<file path="src/rtl/any1_pkg.sv">
// Shared ANY-1 front-end types and constants: the aligner input bundle,
// the fetch controller state encoding and the fetch reset/increment values.
package any1_pkg;

  localparam int ANY1_AWID      = 32;
  localparam int ANY1_LINE_BITS = 512;

  localparam logic [ANY1_AWID-1:0] INSN_BYTES = 32'd4;
  localparam logic [ANY1_AWID-1:0] RSTIP      = 32'hFFFC0100;

  typedef struct packed {
    logic                      v;
    logic                      predict_taken;
    logic [ANY1_LINE_BITS-1:0] cacheline;
    logic [ANY1_AWID-1:0]      ip;
    logic [ANY1_AWID-1:0]      pip;
  } sInstAlignIn;

  typedef enum logic [1:0] {
    IFS_RUN        = 2'd0,
    IFS_FILL       = 2'd1,
    IFS_FILL_ABORT = 2'd2
  } e_ifetch_state;

endpackage

</file>
<file path="src/rtl/any1_sat_counter.sv">
// Saturating up-counter with synchronous clear, used for front-end
// performance counters such as I-cache misses.
module any1_sat_counter #(
  parameter int WID = 32
) (
  input  logic           clk,
  input  logic           rst,
  input  logic           inc,
  input  logic           clear,
  output logic [WID-1:0] count
);

  localparam logic [WID-1:0] ONE = {{(WID-1){1'b0}}, 1'b1};

  // Sticks at all-ones so a long run never wraps back to a small value.
  always_ff @(posedge clk or posedge rst) begin
    if (rst) begin
      count <= '0;
    end else if (clear) begin
      count <= '0;
    end else if (inc && (count != '1)) begin
      count <= count + ONE;
    end
  end

endmodule

</file>
<file path="src/rtl/any1_ifetch_ctrl.sv">
// ANY-1 instruction fetch sequencer: owns the fetch IP, runs the I-cache
// miss/line-fill handshake, applies BTB predictions and redirects.
module any1_ifetch_ctrl
  import any1_pkg::*;
#(
  parameter int AWID      = ANY1_AWID,
  parameter int LINE_BITS = ANY1_LINE_BITS
) (
  input  logic                 clk_i,
  input  logic                 rst_i,
  input  logic                 redirect_i,
  input  logic [AWID-1:0]      redirect_ip_i,
  input  logic                 btb_hit_i,
  input  logic [AWID-1:0]      btb_tgt_i,
  output logic [AWID-1:0]      ic_adr_o,
  input  logic                 ic_hit_i,
  input  logic [LINE_BITS-1:0] ic_line_i,
  output logic                 fill_req_o,
  output logic [AWID-1:0]      fill_adr_o,
  input  logic                 fill_done_i,
  output sInstAlignIn          al_o,
  input  logic                 al_ready_i,
  output logic [31:0]          miss_cnt_o
);

  e_ifetch_state state_q, state_n;
  logic [AWID-1:0] ip_q, ip_n;
  logic [AWID-1:0] pip_q, pip_n;
  sInstAlignIn     al_q, al_n;
  logic            fill_req_q, fill_req_n;
  logic [AWID-1:0] fill_adr_q, fill_adr_n;
  logic            miss_inc;
  logic            consumed;
  logic            advance;

  assign consumed = al_q.v & al_ready_i;
  assign advance  = ic_hit_i & (~al_q.v | al_ready_i);

  always_ff @(posedge clk_i or posedge rst_i) begin
    if (rst_i) begin
      state_q    <= IFS_RUN;
      ip_q       <= RSTIP;
      pip_q      <= RSTIP;
      al_q       <= '0;
      fill_req_q <= 1'b0;
      fill_adr_q <= '0;
    end else begin
      state_q    <= state_n;
      ip_q       <= ip_n;
      pip_q      <= pip_n;
      al_q       <= al_n;
      fill_req_q <= fill_req_n;
      fill_adr_q <= fill_adr_n;
    end
  end

  // A redirect pre-empts everything; an in-flight fill is still allowed to
  // finish, so FILL_ABORT keeps the request up but discards nothing else.
  always_comb begin
    state_n    = state_q;
    ip_n       = ip_q;
    pip_n      = pip_q;
    al_n       = al_q;
    fill_req_n = fill_req_q;
    fill_adr_n = fill_adr_q;
    miss_inc   = 1'b0;

    if (redirect_i) begin
      ip_n   = redirect_ip_i;
      pip_n  = redirect_ip_i;
      al_n.v = 1'b0;
      if (state_q != IFS_RUN) begin
        if (fill_done_i) begin
          fill_req_n = 1'b0;
          state_n    = IFS_RUN;
        end else begin
          state_n = IFS_FILL_ABORT;
        end
      end
    end else begin
      case (state_q)
        IFS_RUN: begin
          if (advance) begin
            al_n.v             = 1'b1;
            al_n.predict_taken = btb_hit_i;
            al_n.cacheline     = ic_line_i;
            al_n.ip            = ip_q;
            al_n.pip           = pip_q;
            pip_n              = ip_q;
            ip_n               = btb_hit_i ? btb_tgt_i : ip_q + INSN_BYTES;
          end else begin
            if (consumed) begin
              al_n.v = 1'b0;
            end
            if (!ic_hit_i) begin
              state_n    = IFS_FILL;
              fill_req_n = 1'b1;
              fill_adr_n = {ip_q[AWID-1:6], 6'b0};
              miss_inc   = 1'b1;
            end
          end
        end
        default: begin
          if (consumed) begin
            al_n.v = 1'b0;
          end
          if (fill_done_i) begin
            fill_req_n = 1'b0;
            state_n    = IFS_RUN;
          end
        end
      endcase
    end
  end

  any1_sat_counter #(
    .WID(32)
  ) u_miss_cnt (
    .clk  (clk_i),
    .rst  (rst_i),
    .inc  (miss_inc),
    .clear(1'b0),
    .count(miss_cnt_o)
  );

  assign ic_adr_o   = ip_q;
  assign al_o       = al_q;
  assign fill_req_o = fill_req_q;
  assign fill_adr_o = fill_adr_q;

endmodule

</file>
<file path="config.mk">
export PLATFORM = ihp-sg13g2
export DESIGN_NAME = any1_ifetch_ctrl
export DESIGN_NICKNAME = d
export VERILOG_FILES = /design/src/rtl/any1_pkg.sv /design/src/rtl/any1_sat_counter.sv /design/src/rtl/any1_ifetch_ctrl.sv
export SDC_FILE = /design/constraint.sdc
export NUM_CORES = 2
export LEC_CHECK = 0
export BUFFER_PORTS_ARGS = -buffer_cell sg13g2_buf_2
export CORE_AREA = 18 18 415 418
export DETAILED_ROUTE_END_ITERATION = 16
export DIE_AREA = 0 0 433 436
export SETUP_SLACK_MARGIN = 0.4
export SYNTH_ARGS = -nofsm -noshare
export SYNTH_HDL_FRONTEND = slang
export SYNTH_HIERARCHICAL = 1
export SYNTH_SLANG_ARGS = --single-unit
export TNS_END_PERCENT = 100
</file>
<file path="constraint.sdc">
create_clock -name clk_i -period 16.2 [get_ports clk_i]
set_input_delay 0 -clock clk_i [delete_from_list [all_inputs] [get_ports clk_i]]
set_output_delay 0 -clock clk_i [all_outputs]
set_load 0.05 [all_outputs]
</file>
==> summary.md <==
| Metric | Value |
|---|---|
| N_diodes | 0 |
| DRC | 0 |
| Clk network pwr share | 25.0% |
| Utilization after layout | 49.9% |
| Total wire length | 183 mm |
| Vias in the first global route | 26600 |
| Post-Syn Area | 52400 sq um |
| Area of the multi-input gates | 15700 sq um |
| Grt Metal2 use | 29.5% |
| CTS tree | built |
| Comb power frac | 25.7% |
| Yosys warnings | 4 |
| Largest net degree at the start of global routing | 20 |
| I/O Pins | around 1300 |
| Syn avg cell area | 25.0 sq um |
| P_leak | 5730 nW |
| Row cnt | 105 |
| Metal3 Use GR | 19.4% |
| Relative slew slack | 78.0% |
| Worst path bufs/invs | 8 |
| Crit path max fanout | 8 |
| Synth Register Bits | 703 |
| Final ANT Viol Nets | 0 |
| GRT Util Overall | about an eighth |
| Slowest stage delay, CP | between 300 and 400 ps |
| Core box area | 157000 sq um |
| Clk buf depth | 3 |
| CTS resizes | 0 |
| Fillers | ~8200 |
| H-tree depth | 4 |
| R2r worst-path depth | 11 |
| Total Die Area | 189000 sq um |
| Max-Cap Viols | 0 |
| Share of cells above drive strength 1 | 33.1% |
| VDD IR-drop max | 1.12 mV |
| Chip Width | 433 um |
| Vias | approximately 25000 |
| DP Wirelength | 143 mm |
| Net switching power | roughly 0.0018 W |
| Port Buffers | 1251 |
| Die Y | 436 um |
| Final setup fails | 0 |
| Hold Crit Class | in -> reg |
| Share of the synthesized area in the top cell type | 65.7% |
| Worst EP arrival | 3340 ps |
| Wire length of the first global-routing pass | 249 mm |
| Setup CP Type | reg -> reg |
| Clock slew at reported path FFs | 30 ps |
| Register area share after synthesis | 65.7% |
| Cells after Synth | 2095 |
| Starting Density | roughly a third |
| Max-slew violation count | 0 |
| Final TNS setup | 0 ps |
| Pwr per Cell Area | approximately 80 nW/um^2 |
| Sequential cell area | 34400 sq um |
| NumNets Final | about 4700 |
| Largest area contributor in the netlist | dfrbpq_1 |
| Crit path max-delay family | buffers and inverters |
| Later-pin clock latency in the skew report | 350 ps |
| Cell Chain, Critical Path | nor3_2, and3_1, buf_1, buf_1, buf_1, buf_1, buf_1, buf_1, buf_1, buf_1, mux2_1 |
| Crit path top cell by count | buf_1 |
| Ranking of synthesized cells by area | dfrbpq_1, mux2_1, o21ai_1, buf_4, nand2_1 |
| Status | finished with violations |
| Worst-Margin Slew | 552 ps |
| Area delta synth->final | 50.0% |
| CTS Hold Bufs | 589 |
| Avg WL per Cell | 43.9 um |
| Hold depth | 5 |
| Required @ worst endpoint | 16420 ps |
| Num CTS Buffers | 105 |
| Pre-Repair DR Iteration Count | 5 |
| Routability Congestion | 0.680 |
| GR peak layer | Metal2 |
| Internal Power | 0.00442 W |
| Via/cell ratio | ~6.1 |
| RSZ-0062 raised after global routing | no |
| Most common cell after layout, fill and taps aside | buf_2 |
| Stages on worst setup path | 11 |
| Root Buffer Master | buf_16 |
| Crit start category | register |
| Tap Cells | 0 |
| Crit share post-route | between 10% and 20% |
| Total gr overflow | 0 |
| Clock skew | 12.3 ps |
| Slowest stage cell, crit path | and3_1 |
| Seq pwr share | around half |
| Commonest cells after routing, fill and taps aside | buf_2, dfrbpq_1, dlygate4sd3_1 |
| Failing checks | max-fanout violations |
| Post-CTS Setup Bufs | 0 |
| Number of DRC markers in iteration 0 | approximately 1900 |
| Sw frac | around 29% |
| Final total power | 0.00621 W |
| CP Capture Type | register |
| Synth Flop Type | dfrbpq_1 |
| CTS sink count | about 700 |
| Synth cell types | 39 |
| Initial antenna violation count | 1 |
| Max-fanout violation count | 1 |
| Metal4 usage in global routing | 0.313% |
| Final hold violations | 0 |
| Tmin final | 3120 ps |
| Max Freq | 320 MHz |
==> sequential cells by signal, summed over array words and instances, names as in the netlist <==
| signal | flops |
|---|---|
| pip_q | 32 |
| state_q | 2 |
| al_o | 578 |
| fill_adr_o | 26 |
| ic_adr_o | 32 |
| u_miss_cnt/count | 32 |
| fill_req_o | 1 |
==> cell usage after synthesis, types with 2 or more instances <==
cell	count
dfrbpq_1	703
mux2_1	542
o21ai_1	172
nand2_1	121
a21oi_1	67
buf_4	64
inv_1	60
buf_1	45
buf_2	42
nor2_1	39
and2_1	36
nand3_1	32
nand4_1	21
a22oi_1	16
nand2b_1	15
nor3_1	15
a221oi_1	13
buf_8	10
nor2b_1	9
or3_1	9
a21o_1	7
nor4_1	7
or4_1	7
and3_1	6
and4_1	6
nand3b_1	6
nor4_2	6
or2_1	4
xnor2_1	3
dlygate4sd1_1	2
or3_2	2
==> per-layer routing <==
metal,part of all wire [%],wire length [um]
Metal2,52,95300
Metal3,45,82400
Metal4,2.9,5290
Metal5,0.0060,11
==> power groups by stage <==
stage | Sequential (W) | Clock [W] | Combinational [W]
finish | 0.00306 | 0.00155 | 0.00160
global route | 0.00309 | 0.00161 | 0.00165
CTS | 0.00305 | 0.00154 | 0.00158
detailed placement | 0.00306 | 0 | 0.00148
global placement | 0.00306 | 0 | 0.00147
floorplan | 0.00376 | 0 | 0.000330
==> final timing paths <==
check | slack [ps] | startpoint | endpoint
worst min register to register | 270 | pip_q[20] | al_o[20]
worst max-delay path | 13080 | state_q[0] | al_o[309]
worst min-delay path | 100 | btb_tgt_i[29] | ic_adr_o[29]
worst max register to register | 13080 | state_q[0] | al_o[309]
min in group asynchronous | 330 | rst_i | u_miss_cnt/count[23]
max in group asynchronous | 13710 | rst_i | al_o[95]
==> cell type report <==
type	instances	area share [%]
clock buffers	113	6.52
clock inverters	1	0.00693
inverters	60	0.416
multi-input cells	1167	19.9
flip-flops and latches	703	43.8
tie cells	12	0.111
repair buffers	2109	29.2
==> tightest hold or removal path: stages <==
cell,delay (ps)
buf_2,50
and2_1,90
o21ai_1,110
nand3_1,70
nand3_1,70
==> cell families after synthesis <==
family | synth area share [%]
buffers and inverters | 4.34
multiplexers | 18.8
AND/OR/NAND/NOR | 6.05
XOR/XNOR | 0.0831
other | 0.0139
AO/OA/AOI/OAI | 5.00
flip-flops | 65.7
==> stage by stage <==
step	setup slack (ps)	instances	cell area [sq um]	hold WS [ps]
4_1_cts	13140	4165	78600	13.4
5_1_grt	12890	4165	78600	42.4
3_3_place_gp	13180	3462	63800	138
6_report	13080	4165	78600	99.1
3_5_place_dp	13150	3462	63800	139
2_1_floorplan	4740	2106	52500	55.9
No activity file was read; power rests on OpenSTA's default activity.
